The PDK used here is ASAP7 with modified .lib files: the timing, capacitance and power values were changed, while the .lef, .gds and wire RC files are unchanged. All results below are for the modified .lib, and differ from what the original PDK gives.

`src/rtl/conv_pkg.sv`:
```
// Shared types and helpers for the streaming 2D convolution engine.
// The output-shaping rules (ReLU, then saturate or truncate) live here.
package conv_pkg;

  typedef enum logic [1:0] {IDLE, RUN, DRAIN, DONE} state_t;

  function automatic int clog2(input int n);
    int r;
    r = 0;
    while ((1 << r) < n) r++;
    return r;
  endfunction

  // Products are DW+CW wide, so K*K of them summed cannot overflow this width.
  function automatic int acc_width(input int dw, input int cw, input int k);
    return dw + cw + clog2(k * k);
  endfunction

  // ReLU first, then clamp to the signed ow-bit range. The caller keeps the low ow bits,
  // so with sat_en=0 the result is a plain truncation.
  function automatic logic signed [63:0] sat_relu(input logic signed [63:0] sum,
                                                  input int ow,
                                                  input bit sat_en,
                                                  input bit relu_en);
    logic signed [63:0] v, hi, lo;
    hi = (64'sd1 <<< (ow - 1)) - 64'sd1;
    lo = -hi - 64'sd1;
    v  = sum;
    if (relu_en && v < 0) v = '0;
    if (sat_en) begin
      if (v > hi)      v = hi;
      else if (v < lo) v = lo;
    end
    return v;
  endfunction

endpackage

```
`src/rtl/conv_line_buffer.sv`:
```
// Chain of TAPS row buffers, each DEPTH pixels deep. Tap j returns the
// pixel from exactly j+1 rows before the one currently being written.
module conv_line_buffer #(
  parameter int DEPTH = 8,
  parameter int DW    = 8,
  parameter int TAPS  = 2
) (
  input  logic                     clk,
  input  logic                     en,
  input  logic [DW-1:0]            din,
  output logic [TAPS-1:0][DW-1:0]  taps
);

  logic [DW-1:0] mem [DEPTH*TAPS];

  // NOTE: storage has no reset; its contents are never used before rows are refilled,
  // and leaving it out lets synthesis map it to plain flops or SRLs.
  always_ff @(posedge clk) begin
    if (en) begin
      mem[0] <= din;
      for (int i = 1; i < DEPTH*TAPS; i++) mem[i] <= mem[i-1];
    end
  end

  for (genvar j = 0; j < TAPS; j++) begin : g_tap
    assign taps[j] = mem[(j+1)*DEPTH-1];
  end

endmodule

```
`src/rtl/conv2d_stream.sv`:
```
// Streaming KxK "valid" 2D convolution: raster pixels in, raster results out,
// two-stage multiply/accumulate pipeline that stalls as a whole on backpressure.
module conv2d_stream
  import conv_pkg::*;
#(
  parameter int IMG_W   = 8,
  parameter int IMG_H   = 8,
  parameter int K       = 3,
  parameter int DW      = 8,
  parameter int CW      = 8,
  parameter int OW      = 16,
  parameter bit SAT_EN  = 1'b1,
  parameter bit RELU_EN = 1'b0
) (
  input  logic                        clk,
  input  logic                        reset,
  input  logic                        coeff_we,
  input  logic [clog2(K*K)-1:0]       coeff_addr,
  input  logic signed [CW-1:0]        coeff_data,
  input  logic                        start,
  input  logic                        in_valid,
  output logic                        in_ready,
  input  logic signed [DW-1:0]        in_data,
  output logic                        out_valid,
  input  logic                        out_ready,
  output logic signed [OW-1:0]        out_data,
  output logic                        busy,
  output logic                        frame_done
);

  localparam int N    = K * K;
  localparam int AIW  = clog2(N);
  localparam int PW   = DW + CW;
  localparam int AW   = acc_width(DW, CW, K);
  localparam int COLW = clog2(IMG_W);
  localparam int ROWW = clog2(IMG_H);
  localparam logic [COLW-1:0] COL_LAST = COLW'(IMG_W - 1);
  localparam logic [ROWW-1:0] ROW_LAST = ROWW'(IMG_H - 1);
  localparam logic [COLW-1:0] COL_K1   = COLW'(K - 1);
  localparam logic [ROWW-1:0] ROW_K1   = ROWW'(K - 1);

  state_t               state;
  logic [COLW-1:0]      col;
  logic [ROWW-1:0]      row;
  logic signed [CW-1:0] kernel   [N];
  logic signed [DW-1:0] win      [N];
  logic signed [DW-1:0] win_next [N];
  logic [K-2:0][DW-1:0] taps;
  logic signed [PW-1:0] prod     [N];
  logic signed [AW-1:0] sum;
  logic                 p_valid;
  logic                 adv, accept, win_ok, last_pix;

  assign adv      = !(out_valid && !out_ready);
  assign in_ready = (state == RUN) && adv;
  assign accept   = in_valid && in_ready;
  assign win_ok   = (row >= ROW_K1) && (col >= COL_K1);
  assign last_pix = (row == ROW_LAST) && (col == COL_LAST);

  conv_line_buffer #(.DEPTH(IMG_W), .DW(DW), .TAPS(K-1)) u_line_buffer (
    .clk  (clk),
    .en   (accept),
    .din  (in_data),
    .taps (taps)
  );

  // Window row 0 is the oldest image row, column K-1 the newest pixel; index is row-major
  // so it lines up with the coefficient addressing.
  // NOTE: every element is assigned on every pass, so no latch can be inferred.
  always_comb begin
    for (int r = 0; r < K; r++)
      for (int c = 0; c < K-1; c++)
        win_next[r*K+c] = win[r*K+c+1];
    for (int r = 0; r < K-1; r++)
      win_next[r*K+K-1] = taps[K-2-r];
    win_next[N-1] = in_data;
  end

  always_comb begin
    sum = '0;
    for (int i = 0; i < N; i++) sum = sum + AW'(prod[i]);
  end

  // NOTE: sequential state uses non-blocking assignments so every register samples
  // pre-edge values regardless of statement order.
  always_ff @(posedge clk) begin
    if (accept)
      for (int i = 0; i < N; i++) win[i] <= win_next[i];
  end

  // Products are taken from the next window so a result appears two cycles after its pixel.
  always_ff @(posedge clk) begin
    if (adv && accept && win_ok)
      for (int i = 0; i < N; i++) prod[i] <= PW'(win_next[i]) * PW'(kernel[i]);
  end

  always_ff @(posedge clk) begin
    if (reset) begin
      for (int i = 0; i < N; i++) kernel[i] <= '0;
    end else if (coeff_we && state == IDLE) begin
      for (int i = 0; i < N; i++)
        if (coeff_addr == AIW'(i)) kernel[i] <= coeff_data;
    end
  end

  always_ff @(posedge clk) begin
    if (reset) begin
      p_valid   <= 1'b0;
      out_valid <= 1'b0;
      out_data  <= '0;
    end else if (adv) begin
      p_valid   <= accept && win_ok;
      out_valid <= p_valid;
      if (p_valid) out_data <= OW'(sat_relu(64'(sum), OW, SAT_EN, RELU_EN));
    end
  end

  always_ff @(posedge clk) begin
    if (reset) begin
      state      <= IDLE;
      row        <= '0;
      col        <= '0;
      busy       <= 1'b0;
      frame_done <= 1'b0;
    end else begin
      frame_done <= 1'b0;
      unique case (state)
        IDLE: if (start) begin
          state <= RUN;
          row   <= '0;
          col   <= '0;
          busy  <= 1'b1;
        end
        RUN: if (accept) begin
          if (col == COL_LAST) begin
            col <= '0;
            row <= row + ROWW'(1);
          end else begin
            col <= col + COLW'(1);
          end
          if (last_pix) state <= DRAIN;
        end
        // The last pixel always completes a window, so an empty product stage means the
        // final result is in the output register or already gone.
        DRAIN: if (!p_valid && (!out_valid || out_ready)) begin
          state      <= DONE;
          busy       <= 1'b0;
          frame_done <= 1'b1;
        end
        DONE: state <= IDLE;
      endcase
    end
  end

endmodule
```
`config.mk`:
```
export PLATFORM = asap7
export DESIGN_NAME = conv2d_stream
export DESIGN_NICKNAME = d
export VERILOG_FILES = /design/src/rtl/conv_pkg.sv /design/src/rtl/conv_line_buffer.sv /design/src/rtl/conv2d_stream.sv
export SDC_FILE = /design/constraint.sdc
export NUM_CORES = 2
export LEC_CHECK = 0
export BUFFER_PORTS_ARGS = -buffer_cell BUFx2_ASAP7_75t_R
export CORE_UTILIZATION = 58
export CORNER = TC
export CTS_CLUSTER_DIAMETER = 50
export DETAILED_ROUTE_END_ITERATION = 8
export PLACE_DENSITY = 0.79
export REMOVE_ABC_BUFFERS = 1
export SYNTH_ARGS = -nofsm -noshare
export SYNTH_HDL_FRONTEND = slang
export SYNTH_SLANG_ARGS = --single-unit
export TC_NLDM_LIB_FILES = /design/modified/asap7sc7p5t_AO_RVT_TT_nldm_211120.lib /design/modified/asap7sc7p5t_INVBUF_RVT_TT_nldm_220122.lib /design/modified/asap7sc7p5t_OA_RVT_TT_nldm_211120.lib /design/modified/asap7sc7p5t_SIMPLE_RVT_TT_nldm_211120.lib /design/modified/asap7sc7p5t_SEQ_RVT_TT_nldm_220123.lib
```
`constraint.sdc`:
```
# times in ps, capacitances in fF
create_clock -name clk -period 1248 [get_ports clk]
set_input_delay 249.6 -clock clk [delete_from_list [all_inputs] [get_ports clk]]
set_output_delay 249.6 -clock clk [all_outputs]
set_load 5 [all_outputs]
```
`asap7_excerpts/config.mk`:
```
# Excerpt of asap7/config.mk
# A value set with ?= is a default, which the design's own settings replace.
export DONT_USE_CELLS          = *x1p*_ASAP7* *xp*_ASAP7*
export DONT_USE_CELLS          += SDF* ICG*
export IO_PLACER_H             ?= M4
export IO_PLACER_V             ?= M5
export PLACE_DENSITY ?= 0.60
export MIN_ROUTING_LAYER       ?= M2
export MIN_CLK_ROUTING_LAYER   ?= M4
export MAX_ROUTING_LAYER       ?= M7
```
`asap7_excerpts/tech.lef`:
```
# Excerpt of asap7/lef/asap7_tech_1x_201209.lef
LAYER M2
  TYPE ROUTING ;
  DIRECTION HORIZONTAL ;
  WIDTH 0.018 ;
  PITCH 0.045 0.036 ;
END M2
LAYER M3
  TYPE ROUTING ;
  DIRECTION VERTICAL ;
  PITCH 0.036 ;
  WIDTH 0.018 ;
END M3
LAYER M4
  TYPE ROUTING ;
  DIRECTION HORIZONTAL ;
  PITCH 0.048 ;
  WIDTH 0.024 ;
END M4
LAYER M5
  TYPE ROUTING ;
  DIRECTION VERTICAL ;
  PITCH 0.048 ;
  WIDTH 0.024 ;
END M5
LAYER M6
  TYPE ROUTING ;
  DIRECTION HORIZONTAL ;
  PITCH 0.064 ;
  WIDTH 0.032 ;
END M6
LAYER M7
  TYPE ROUTING ;
  DIRECTION VERTICAL ;
  PITCH 0.064 ;
  WIDTH 0.032 ;
  TYPE ROUTING ;
  DIRECTION VERTICAL ;
END M7
# Excerpt of asap7/lef/asap7sc7p5t_28_R_1x_220121a.lef
SITE asap7sc7p5t
  CLASS CORE ;
  SIZE 0.054 BY 0.270 ;
END asap7sc7p5t
```
`asap7_excerpts/setRC.tcl`:
```
# Excerpt of asap7/setRC.tcl
# kohm/um and fF/um, for estimates until the routed wires are extracted.
set_layer_rc -layer M2 -resistance 4.62311E-02 -capacitance 1.84542E-01
set_layer_rc -layer M3 -resistance 3.63251E-02 -capacitance 1.53955E-01
set_layer_rc -layer M4 -resistance 2.03083E-02 -capacitance 1.89434E-01
set_layer_rc -layer M5 -resistance 1.93005E-02 -capacitance 1.71593E-01
set_layer_rc -layer M6 -resistance 1.18619E-02 -capacitance 1.76146E-01
set_layer_rc -layer M7 -resistance 1.25311E-02 -capacitance 1.47030E-01
set_wire_rc -signal -resistance 3.23151E-02 -capacitance 1.73323E-01
set_wire_rc -clock -resistance 5.13971E-02 -capacitance 1.44549E-01
```
`asap7_excerpts/modified/cells.lib`:
```
/* modified .lib (not the original values) */
/* An excerpt, not the whole library; the values are the modified ones that the flow read. Cells:
   for some kinds of gate, the type with the most total area after synthesis. Some cells of the
   worst setup path after layout are included. Delay tables are given for some arcs of that path,
   cut to the rows and columns near its slews and loads. Where several tables fit an arc's edges,
   the slowest sets its delay; tables that set no delay on this path are left out. The other tables
   are samples, cut to their first index points. Units and nominal conditions, the same in each
   file, are given once. Everything else is left out. */
/* /design/modified/asap7sc7p5t_AO_RVT_TT_nldm_211120.lib (modified) */
library (asap7sc7p5t_AO_RVT_TT_nldm_211120) {
  delay_model : table_lookup;
  capacitive_load_unit (1,ff);
  leakage_power_unit : "1pW";
  time_unit : "1ps";
  voltage_unit : "1V";
  nom_voltage : 0.7;
  lu_table_template (delay_template_7x7_x1) {
    variable_1 : input_net_transition;
    variable_2 : total_output_net_capacitance;
  }
  cell (AOI21x1_ASAP7_75t_R) {
    area : 0.11664;
    leakage_power () {
      value : 100.298;
    }
    pin (Y) {
      direction : output;
      function : "(!A1 * !B) + (!A2 * !B)";
      max_capacitance : 23.04;
      timing () {
        related_pin : "A1";
        timing_sense : negative_unate;
        timing_type : combinational;
        cell_rise (delay_template_7x7_x1) {
          index_1 ("5, 10, 20");
          index_2 ("0.36, 0.72, 1.44");
          values ( \
            "9.29311, 11.031, 14.3704", \
            "10.7116, 12.4331, 15.7924", \
            "12.8281, 14.9004, 18.6336" \
          );
        }
      }
    }
    pin (A1) {
      direction : input;
      capacitance : 1.15702;
    }
    pin (A2) {
      direction : input;
      capacitance : 1.00182;
    }
    pin (B) {
      direction : input;
      capacitance : 1.17974;
    }
  }
}
/* /design/modified/asap7sc7p5t_INVBUF_RVT_TT_nldm_220122.lib (modified) */
library (asap7sc7p5t_INVBUF_RVT_TT_nldm_211120) {
  lu_table_template (delay_template_7x7_x1) {
    variable_1 : input_net_transition;
    variable_2 : total_output_net_capacitance;
  }
  cell (BUFx2_ASAP7_75t_R) {
    area : 0.0729;
    leakage_power () {
      value : 165.075;
    }
    pin (Y) {
      direction : output;
      function : "A";
      max_capacitance : 92.16;
    }
    pin (A) {
      direction : input;
      capacitance : 0.678534;
    }
  }
  cell (BUFx3_ASAP7_75t_R) {
    area : 0.08748;
    pin (Y) {
      direction : output;
      function : "A";
      max_capacitance : 92.16;
      timing () {
        related_pin : "A";
        timing_sense : positive_unate;
        timing_type : combinational;
        cell_fall (delay_template_7x7_x1) {
          index_1 ("40, 80, 160");
          index_2 ("2.88, 5.76, 11.52");
          values ( \
            "40.336, 45.4316, 54.2722", \
            "51.886, 57.2789, 66.4219", \
            "67.8137, 73.6538, 83.1498" \
          );
        }
      }
    }
    pin (A) {
      direction : input;
      capacitance : 0.799579;
    }
  }
  cell (INVx1_ASAP7_75t_R) {
    area : 0.04374;
    leakage_power () {
      value : 49.1124;
    }
    pin (Y) {
      direction : output;
      function : "!A";
      max_capacitance : 46.08;
      timing () {
        related_pin : "A";
        timing_sense : negative_unate;
        timing_type : combinational;
        cell_fall (delay_template_7x7_x1) {
          index_1 ("10, 20, 40, 80");
          index_2 ("1.44, 2.88");
          values ( \
            "11.3788, 16.6172", \
            "14.9792, 20.6099", \
            "19.9613, 27.5332", \
            "26.564, 37.1802" \
          );
        }
      }
    }
    pin (A) {
      direction : input;
      capacitance : 0.663323;
    }
  }
}
/* /design/modified/asap7sc7p5t_OA_RVT_TT_nldm_211120.lib (modified) */
library (asap7sc7p5t_OA_RVT_TT_nldm_211120) {
  lu_table_template (delay_template_7x7_x1) {
    variable_1 : input_net_transition;
    variable_2 : total_output_net_capacitance;
  }
  cell (OA21x2_ASAP7_75t_R) {
    area : 0.10206;
    leakage_power () {
      value : 245.394;
    }
    pin (Y) {
      direction : output;
      function : "(A1 * B) + (A2 * B)";
      max_capacitance : 92.16;
      timing () {
        related_pin : "B";
        timing_sense : positive_unate;
        timing_type : combinational;
        when : "(A1 * !A2)";
        cell_rise (delay_template_7x7_x1) {
          index_1 ("40, 80");
          index_2 ("1.44, 2.88, 5.76");
          values ( \
            "42.1851, 47.5343, 56.804", \
            "50.9655, 56.4602, 65.8339" \
          );
        }
      }
    }
    pin (A1) {
      direction : input;
      capacitance : 0.52695;
    }
    pin (A2) {
      direction : input;
      capacitance : 0.555646;
    }
    pin (B) {
      direction : input;
      capacitance : 0.544021;
    }
  }
}
/* /design/modified/asap7sc7p5t_SIMPLE_RVT_TT_nldm_211120.lib (modified) */
library (asap7sc7p5t_SIMPLE_RVT_TT_nldm_211120) {
  lu_table_template (delay_template_7x7_x1) {
    variable_1 : input_net_transition;
    variable_2 : total_output_net_capacitance;
  }
  power_lut_template (power_template_7x7_x1) {
    variable_1 : input_transition_time;
    variable_2 : total_output_net_capacitance;
  }
  cell (AND2x2_ASAP7_75t_R) {
    area : 0.08748;
    leakage_power () {
      value : 116.833;
    }
    pin (Y) {
      direction : output;
      function : "(A * B)";
      max_capacitance : 92.16;
      timing () {
        related_pin : "A";
        timing_sense : positive_unate;
        timing_type : combinational;
        cell_rise (delay_template_7x7_x1) {
          index_1 ("5, 10, 20");
          index_2 ("1.44, 2.88");
          values ( \
            "33.3567, 39.5077", \
            "35.436, 41.5684", \
            "39.3989, 45.5207" \
          );
        }
      }
    }
    pin (A) {
      direction : input;
      capacitance : 0.691156;
    }
    pin (B) {
      direction : input;
      capacitance : 0.75264;
    }
  }
  cell (FAx1_ASAP7_75t_R) {
    area : 0.20412;
    leakage_power () {
      value : 195.214;
    }
    pin (CON) {
      direction : output;
      function : "(!A * !B) + (!A * !CI) + (!B * !CI)";
      max_capacitance : 46.08;
      internal_power () {
        related_pin : "CI";
        when : "(!A * B)";
        rise_power (power_template_7x7_x1) {
          index_1 ("5, 10");
          index_2 ("0.72, 1.44");
          values ( \
            "0.27175, 0.272805", \
            "0.269828, 0.270757" \
          );
        }
      }
    }
    pin (SN) {
      direction : output;
      function : "(A * B * !CI) + (A * !B * CI) + (!A * B * CI) + (!A * !B * !CI)";
      max_capacitance : 46.08;
    }
    pin (A) {
      direction : input;
      capacitance : 1.95485;
    }
    pin (B) {
      direction : input;
      capacitance : 2.13648;
    }
    pin (CI) {
      direction : input;
      capacitance : 1.59907;
    }
  }
  cell (MAJx2_ASAP7_75t_R) {
    area : 0.13122;
    pin (Y) {
      direction : output;
      function : "(A * B) + (A * C) + (B * C)";
      max_capacitance : 92.16;
      timing () {
        related_pin : "C";
        timing_sense : positive_unate;
        timing_type : combinational;
        when : "(A * !B)";
        cell_rise (delay_template_7x7_x1) {
          index_1 ("10, 20, 40, 80");
          index_2 ("1.44, 2.88");
          values ( \
            "27.2884, 31.4728", \
            "30.1165, 34.276", \
            "34.8859, 39.1086", \
            "41.9844, 46.3247" \
          );
        }
      }
    }
    pin (A) {
      direction : input;
      capacitance : 0.639451;
    }
    pin (B) {
      direction : input;
      capacitance : 1.20665;
    }
    pin (C) {
      direction : input;
      capacitance : 1.02614;
    }
  }
  cell (NAND2x1_ASAP7_75t_R) {
    area : 0.08748;
    leakage_power () {
      value : 114.957;
    }
    pin (Y) {
      direction : output;
      function : "(!A) + (!B)";
      max_capacitance : 46.08;
      timing () {
        related_pin : "B";
        timing_sense : negative_unate;
        timing_type : combinational;
        cell_rise (delay_template_7x7_x1) {
          index_1 ("20, 40, 80, 160");
          index_2 ("0.72, 1.44");
          values ( \
            "15.1716, 19.1291", \
            "20.2645, 25.664", \
            "27.5341, 34.994", \
            "38.1857, 48.2122" \
          );
        }
      }
    }
    pin (A) {
      direction : input;
      capacitance : 1.0694;
    }
    pin (B) {
      direction : input;
      capacitance : 1.06956;
    }
  }
  cell (NOR2x1_ASAP7_75t_R) {
    area : 0.08748;
    leakage_power () {
      value : 86.9866;
    }
    pin (Y) {
      direction : output;
      function : "(!A * !B)";
      max_capacitance : 46.08;
      timing () {
        related_pin : "B";
        timing_sense : negative_unate;
        timing_type : combinational;
        cell_rise (delay_template_7x7_x1) {
          index_1 ("40, 80, 160");
          index_2 ("1.44, 2.88");
          values ( \
            "35.7243, 48.7561", \
            "46.1265, 63.5264", \
            "59.2926, 82.9717" \
          );
        }
      }
    }
    pin (A) {
      direction : input;
      capacitance : 1.35184;
    }
    pin (B) {
      direction : input;
      capacitance : 1.37319;
    }
  }
  cell (OR2x2_ASAP7_75t_R) {
    area : 0.08748;
    leakage_power () {
      value : 168.208;
    }
    pin (Y) {
      direction : output;
      function : "(A) + (B)";
      max_capacitance : 92.16;
    }
    pin (A) {
      direction : input;
      capacitance : 0.547254;
    }
    pin (B) {
      direction : input;
      capacitance : 0.562425;
    }
  }
  cell (OR3x1_ASAP7_75t_R) {
    area : 0.08748;
    pin (Y) {
      direction : output;
      function : "(A) + (B) + (C)";
      max_capacitance : 46.08;
      timing () {
        related_pin : "A";
        timing_sense : positive_unate;
        timing_type : combinational;
        cell_fall (delay_template_7x7_x1) {
          index_1 ("20, 40, 80");
          index_2 ("1.44, 2.88");
          values ( \
            "52.1914, 61.476", \
            "60.91, 70.295", \
            "73.871, 83.5213" \
          );
        }
      }
    }
    pin (A) {
      direction : input;
      capacitance : 0.63883;
    }
    pin (B) {
      direction : input;
      capacitance : 0.597307;
    }
    pin (C) {
      direction : input;
      capacitance : 0.597616;
    }
  }
  cell (XNOR2x2_ASAP7_75t_R) {
    area : 0.16038;
    leakage_power () {
      value : 227.076;
    }
    pin (Y) {
      direction : output;
      function : "(A * B) + (!A * !B)";
      max_capacitance : 92.16;
      internal_power () {
        related_pin : "B";
        when : "!A";
        rise_power (power_template_7x7_x1) {
          index_1 ("5, 10");
          index_2 ("1.44, 2.88");
          values ( \
            "0.475, 0.482603", \
            "0.47116, 0.478448" \
          );
        }
      }
    }
    pin (A) {
      direction : input;
      capacitance : 1.21582;
    }
    pin (B) {
      direction : input;
      capacitance : 1.17544;
    }
  }
  cell (XOR2x2_ASAP7_75t_R) {
    area : 0.16038;
    pin (Y) {
      direction : output;
      function : "(A * !B) + (!A * B)";
      max_capacitance : 92.16;
      timing () {
        related_pin : "A";
        timing_sense : negative_unate;
        timing_type : combinational;
        when : "B";
        cell_rise (delay_template_7x7_x1) {
          index_1 ("20, 40, 80, 160");
          index_2 ("1.44, 2.88");
          values ( \
            "74.8493, 82.4532", \
            "85.3157, 92.9955", \
            "100.428, 108.068", \
            "122.173, 129.844" \
          );
        }
      }
    }
    pin (A) {
      direction : input;
      capacitance : 1.15105;
    }
    pin (B) {
      direction : input;
      capacitance : 1.21504;
    }
  }
}
/* /design/modified/asap7sc7p5t_SEQ_RVT_TT_nldm_220123.lib (modified) */
library (asap7sc7p5t_SEQ_RVT_TT_nldm_220123) {
  lu_table_template (delay_template_7x7) {
    variable_1 : input_net_transition;
    variable_2 : total_output_net_capacitance;
  }
  power_lut_template (passive_power_template_7x1) {
    variable_1 : input_transition_time;
  }
  cell (DFFHQNx1_ASAP7_75t_R) {
    area : 0.2916;
    leakage_power () {
      value : 183.79;
    }
    pin (QN) {
      direction : output;
      function : "IQN";
      max_capacitance : 46.08;
      timing () {
        related_pin : "CLK";
        timing_sense : non_unate;
        timing_type : rising_edge;
        cell_fall (delay_template_7x7) {
          index_1 ("20, 40");
          index_2 ("2.88, 5.76");
          values ( \
            "95.2919, 113.812", \
            "103.677, 122.201" \
          );
        }
      }
    }
    pin (CLK) {
      direction : input;
      capacitance : 0.669378;
      internal_power () {
        when : "(!D * !QN)";
        fall_power (passive_power_template_7x1) {
          index_1 ("5, 10, 20");
          values ( \
            "0.900924, 0.895536, 0.886274" \
          );
        }
      }
    }
    pin (D) {
      direction : input;
      capacitance : 0.787939;
    }
    ff (IQN,IQNN) {
      clocked_on : "CLK";
      next_state : "!D";
    }
  }
}
```
Results with the modified .lib:
======== Yosys cells after proc, flatten, opt, wreduce, memory -nomap -nowiden ========
Memories as Yosys holds them, arrays and structs flattened.
Index checks and enable logic that the tools add are counted.
operators by class
  $add $sub $neg .......................... 10
  muxes and demuxes ....................... 69
  reductions and logical operators ........ 25
  multipliers ............................. 9
  bitwise logic cells ..................... 11
  $lt $le $gt $ge ......................... 4
  equal/unequal tests ..................... 18
operator list
  operator              number
  $mul 8x8->16          9
  $add 20x16->20        4
  $mux 8                9
  $mux 1                45
  $mux 16               2
  $add 19x16->20        1
  $gt 20x16->1 const B  1
  $lt 20x16->1 const B  1
  $add 18x16->19        1
  $add 17x16->18        1
  $add 16x16->17        1
  $eq 4x3->1 const B    4
  $mux 3                5
  $pmux 3 s2            2
  $logic_and 1x1->1     10
  $or 1x1->1            9
  $eq 4x2->1 const B    2
  $mux 2                4
  $ne 2x2->1 const B    4
  $pmux 2 s4            1
  $reduce_and 4->1      2
  $add 3x1->3 const B   2
  $eq 3x3->1 const B    2
  $ge 3x2->1 const B    2
  other kinds (15)      22
storage, ports and cells
  bits in writable memories ............... 416
  output and inout port bits .............. 20
  register bits ........................... 28
  memories kept ........................... 4
memory list
  name               words  width  rd ports  clocked after memory_dff  write ports  RTL line                text
  prod               9      16     9         0                         9            conv2d_stream.sv:49     logic signed [PW-1:0] prod [N];
  u_line_buffer.mem  16     8      16        0                         16           conv_line_buffer.sv:14  logic [DW-1:0] mem [DEPTH*TAPS];
  kernel             9      8      9         0                         9            conv2d_stream.sv:45     logic signed [CW-1:0] kernel [N];
  win                9      8      6         0                         9            conv2d_stream.sv:46     logic signed [DW-1:0] win [N];

======== Depth between registers and ports, before layout ========
  word-level depth ........................ 11
  gate-level depth with buffers ........... 25

======== Modules after synthesis ========
From an unflattened synthesis, not the netlist that was laid out.
second synthesis, totals
  cells, all modules ...................... 4724
  area, all modules ....................... 565.544 sq um
modules (own cells, without submodules)
  module            area each (sq um)  cells each  times used
  conv2d_stream     493.212            4176        1
  conv_line_buffer  72.331             548         1

======== Worst setup path before layout ========
Ideal clock, no wire load.
  kind .................................... input -> register
  from .................................... input in_data[3]
  to ...................................... memory prod[0][142] (netlist name)
  data required time ...................... 1238.0 ps
  setup time .............................. 10.0 ps
  stages on the path ...................... 23
  setup slack ............................. -74.2 ps
  buffers on the path ..................... 1
  arrival ................................. 1312.2 ps
  cell sequence ........................... BUFx2 > AND2x2 > XNOR2x2 > FAx1 > XNOR2x2 > XOR2x2 > AND3x1 > FAx1 > INVx1 > FAx1 > INVx1 > FAx1 > INVx1 > FAx1 > FAx1 > INVx1 > MAJx2 > MAJx2 > MAJx2 > MAJx2 > XOR2x2 > XNOR2x2 > AO21x1
RTL lines
  what         RTL line             text
  from (decl)  conv2d_stream.sv:23  input logic signed [DW-1:0] in_data,
  to (decl)    conv2d_stream.sv:49

======== The excerpt's cells in the synthesized netlist ========
instances and area
  cell              number  area (sq um)
  DFFHQNx1          388     113.141
  FAx1              532     108.592
  XNOR2x2           293     46.991
  NOR2x1            536     46.889
  INVx1             850     37.179
  AND2x2            318     27.819
  MAJx2             143     18.764
  AOI21x1           159     18.546
  XOR2x2            111     17.802
  BUFx2             237     17.277
  NAND2x1           153     13.384
  OR2x2             145     12.685
  OA21x2            124     12.655
  OR3x1             73      6.386
  BUFx3             5       0.437
  other types (28)  404     43.376
  all cells         4471    541.924

======== Slew, load and delay along the final worst setup path ========
With extracted wires. A load is pins plus wire; the timer also models wire resistance, so a delay can differ from the table's value at that load.
start of the path
  kind .................................... register -> register
  clock arrival at the launching flip-flop .. 147.1 ps
arcs
  cell      timing arc  transitions   wire delay to the input (ps)  input transition (ps)  fanout  load capacitance (fF)  arc delay (ps)
  DFFHQNx1  CLK to QN   rise to fall  0.0                           30.5                   3       3.19                   101.6
  BUFx3     A to Y      fall to fall  0.1                           55.8                   7       7.48                   52.3
  OR3x1     A to Y      fall to fall  0.2                           31.1                   2       2.84                   66.0
  NOR2x1    B to Y      fall to rise  0.2                           43.7                   1       2.18                   43.5
  FAx1      B to SN     rise to fall  0.1                           54.7                   2       2.12                   87.7
  XOR2x2    A to Y      fall to rise  0.1                           74.8                   1       1.98                   101.3
  FAx1      A to SN     rise to rise  0.1                           33.5                   2       2.39                   79.9
  NOR2x1    B to Y      rise to fall  0.2                           88.1                   1       1.87                   51.9
  FAx1      CI to CON   fall to rise  0.2                           57.4                   2       2.01                   50.7
  MAJx2     C to Y      rise to rise  0.1                           68.8                   1       1.36                   39.7
  MAJx2     C to Y      rise to rise  0.2                           16.9                   1       0.69                   27.1
  INVx1     A to Y      rise to fall  0.0                           12.7                   1       1.99                   14.3
  FAx1      A to CON    fall to rise  0.1                           18.7                   1       0.71                   26.3
  INVx1     A to Y      rise to fall  0.0                           40.5                   1       2.13                   23.6
  FAx1      A to CON    fall to rise  0.2                           27.3                   1       0.71                   28.8
  INVx1     A to Y      rise to fall  0.0                           40.2                   1       2.02                   23.0
  FAx1      A to CON    fall to rise  0.1                           26.4                   2       2.06                   40.6
  INVx1     A to Y      rise to fall  0.2                           62.7                   1       2.04                   27.5
  FAx1      A to CON    fall to rise  0.1                           32.1                   2       2.45                   45.8
  MAJx2     B to Y      rise to rise  0.1                           70.4                   1       1.31                   45.4
  MAJx2     C to Y      rise to rise  0.2                           16.5                   1       1.24                   28.5
  XNOR2x2   B to Y      rise to fall  0.1                           16.6                   1       1.96                   78.1
  XNOR2x1   B to Y      fall to fall  0.1                           30.0                   1       1.15                   54.6
  NAND2x1   B to Y      fall to rise  0.1                           41.9                   1       0.58                   19.5
  OA21x2    B to Y      rise to rise  0.0                           43.7                   1       0.84                   40.7
at the end point
  arrival ................................. 1348.9 ps
  data required time ...................... 1369.5 ps
  setup slack ............................. 20.6 ps

Results with the modified .lib:
==> flow_summary.toml <==
[outcome]
status = "finished, final reports clean"

[route]
dr.pass1.iters = 4
ant_nets = 0
initialDrtViolationCount = 800
drcViolationCount = 0
routed_wl_mm = 10.14
wl_per_cell_um = 2.125
route.vias.total = 33980
via_per_inst = 7.119

[clock_tree]
hold_buffers = 0
cts_buffer_depth = 3
root_buffer = "BUFx8"
cts.sinks = 388
cts_tree = "built"
cts_buffers = 22
clk_pin_slew_ps = 33
clkLatencyLatePin_ps = 150
htree_levels = 1

[place]
post-dp-hpwl_mm = 8.389
port_buffers = 45
place.gp.congestion = 0.6100
dpl-instance-area_um2 = 550.7
place_inst = 4723

[cells_and_area]
layoutNonFillerInstCount = 4773
n_antenna_cell = 0
layout_common_cells = "INVx1 (851), NOR2x1 (536), FAx1 (532)"
final_common_cell = "INVx1"
finalInstanceArea_um2 = 562.2
area_growth_pct = 3.740
drive_gt1_share_pct = 32.15
fin_nets = 5034

[hold_path]
hp-start = "u_line_buffer.mem[1][40]$_DFFE_PP_"
min_path_type = "reg2reg"

[synth]
synthArstFlopShare_pct = 0
yosysWarnings = 2
synth_flop_cell = "DFFHQNx1"
synthCells = 4471
ys_ff_latch = 388
synth_area_um2 = 541.9
yosysSeqAreaShare_pct = 20.88
synthDistinctLibCells = 43
postSynthAreaPerCell_um2 = 0.1212

[floorplan]
start_util_pct = 58.74
fp.dieArea_um2 = 1061
die_h_um = 32.57
fp.dieW_um = 32.57
num_rows = 112
pin_count = 46
coreArea_um2 = 922.6

[power_and_ir_drop]
p_leak_nw = 566.7
powerDensity_nw_per_um2 = 3496
ir_worst_vdd_uv = 1849
finalPower_w = 0.001966

[sta]
rsz0062_at_grt = "true"
worst_slew_pin_slew_ps = 262.9
clock.fmax_ghz = 0.8147
setup_viol = 0
hold_viol_final = 0
final-max-slew-violation-count = 0
slew_headroom_pct = 17.85
setup_tns_ps = 0
fin_crit_ps = 1227
period_share_pct = 98.35
skew_ps = 22.32

[global_routing]
grt_overflow = 0
grt_first_pass_wirelength_mm = 16.37
grt_pass1_vias = 32010
grt.total_usage_pct = 11.68
grt_max_degree = 90

[setup_path]
r2r-start = "u_line_buffer.mem[0][3]$_DFFE_PP_"
critPathArrivalTime_ps = 1349
endpoint = "prod[0][126]$_DFFE_PP_"
ff2ff_setup_slack_ps = 21
required_ps = 1369
critPathKind = "reg2reg"
cp-end-kind = "register"
cp_max_fo = 7
startpoint = "u_line_buffer.mem[0][3]$_DFFE_PP_"
startpoint_type = "register"
reg2reg_depth = 24
r2r-end = "prod[0][126]$_DFFE_PP_"

[run]
max_cap_viol_count = 0
==> what timing repair did <==
action,CTS,global route
gates cloned,0,0
gates resized for setup,0,3
setup buffers,3,7
pin swaps,4,9
hold endpoints to repair,0,0
endpoints found under the setup margin,13,4
==> Yosys cell counts (4+ instances only) <==
library cell	instances	area [um2]
AO221x1	14	2.041
XNOR2x2	293	46.99
OR4x1	35	3.572
OR2x2	145	12.68
NAND2x1	153	13.38
XOR2x2	111	17.80
MAJx2	143	18.76
DFFHQNx1	388	113.1
AND4x1	16	1.633
AOI211x1	4	0.6998
BUFx3	5	0.4374
OAI22x1	11	1.604
AND3x1	33	2.887
XNOR2x1	12	2.100
FAx1	532	108.6
OR3x1	73	6.386
BUFx2	237	17.28
AND2x2	318	27.82
AO32x1	18	2.100
AO21x1	168	14.70
AOI21x1	159	18.55
OAI21x1	35	4.082
OA21x2	124	12.66
OA211x2	25	2.916
INVx1	850	37.18
NOR2x1	536	46.89
==> worst min path at each step <==
stage	end	slack, ps	cells past startpoint
global route	u_line_buffer.mem[0][44]$_DFFE_PP_	80	1
detailed placement	u_line_buffer.mem[1][44]$_DFFE_PP_	80	1
global placement	u_line_buffer.mem[0][29]$_DFFE_PP_	80	1
finish	u_line_buffer.mem[1][40]$_DFFE_PP_	78	1
floorplan	u_line_buffer.mem[0][25]$_DFFE_PP_	78	1
CTS	u_line_buffer.mem[0][41]$_DFFE_PP_	79	1
==> sequential cells by signal, summed over array words and instances, names as in the netlist <==
signal             cells
col                    3
out_valid              1
row                    3
kernel                72
state                  2
u_line_buffer.mem    128
prod                 144
busy                   1
p_valid                1
out_data              16
win                   16
frame_done             1
==> where the power goes <==
group	internal (W)	switching (W)	leakage (nW)	total, W
clock	0.000195	0.000188	15.7	0.000384
sequential	0.000711	0.0000702	67.6	0.000781
combinational	0.000352	0.000449	483	0.000801
total	0.00126	0.000707	567	0.00197
==> final cells by class <==
cell class                 count  area, um2
multi-input combinational   2986      373.4
tap                          281      8.194
clock inverter                18      3.907
timing repair buffer         225      19.49
sequential                   388      113.2
clock buffer                  22      6.619
inverter                     853      37.35
fill                        4622      360.4
==> cells by family (layout without fill, tap and decap cells) <==
family                   count (synthesis)  count (layout)  synth area share [%]
flip-flops                             388             388                 20.88
AO/OA/AOI/OAI                          575             575                 11.51
adder cells (fa/ha/maj)                675             675                 23.50
buffers and inverters                 1097            1118                 10.22
AND/OR/NAND/NOR                       1320            1320                 21.55
XOR/XNOR                               416             416                 12.34
==> metrics by stage <==
stage          hold WS (ps)  setup slack [ps]  util [%]
2_1_floorplan         78.05             -2115         -
3_3_place_gp          79.61            -27.20     59.69
3_5_place_dp          80.22            -34.68     59.69
4_1_cts               79.36             1.728     60.86
5_1_grt               80.47            -15.91     60.93
6_report              78.33             20.56     60.93
==> critical path, cell delays in order (launching register included) <==
cell and delay, ps:
DFFHQNx1 102, BUFx3 52, OR3x1 66, NOR2x1 44, FAx1 88, XOR2x2 101, FAx1 80, NOR2x1 52
FAx1 51, MAJx2 40, MAJx2 27, INVx1 14, FAx1 26, INVx1 24, FAx1 29, INVx1 23
FAx1 41, INVx1 28, FAx1 46, MAJx2 45, MAJx2 29, XNOR2x2 78, XNOR2x1 55, NAND2x1 20
OA21x2 41
==> routing by layer <==
metal	routed length [um]	vias to the layer above	share of wire (%)	GRT usage (%)
M7	0	-	0	0
M6	3	0	0.030	0
M5	224	2	2.2	1.751
M4	1072	128	11	1.875
M3	5435	1838	54	25.68
M2	3408	19670	34	27.13
M1	-	12340	-	-
Note: power is estimated with default switching activity, not from simulation.
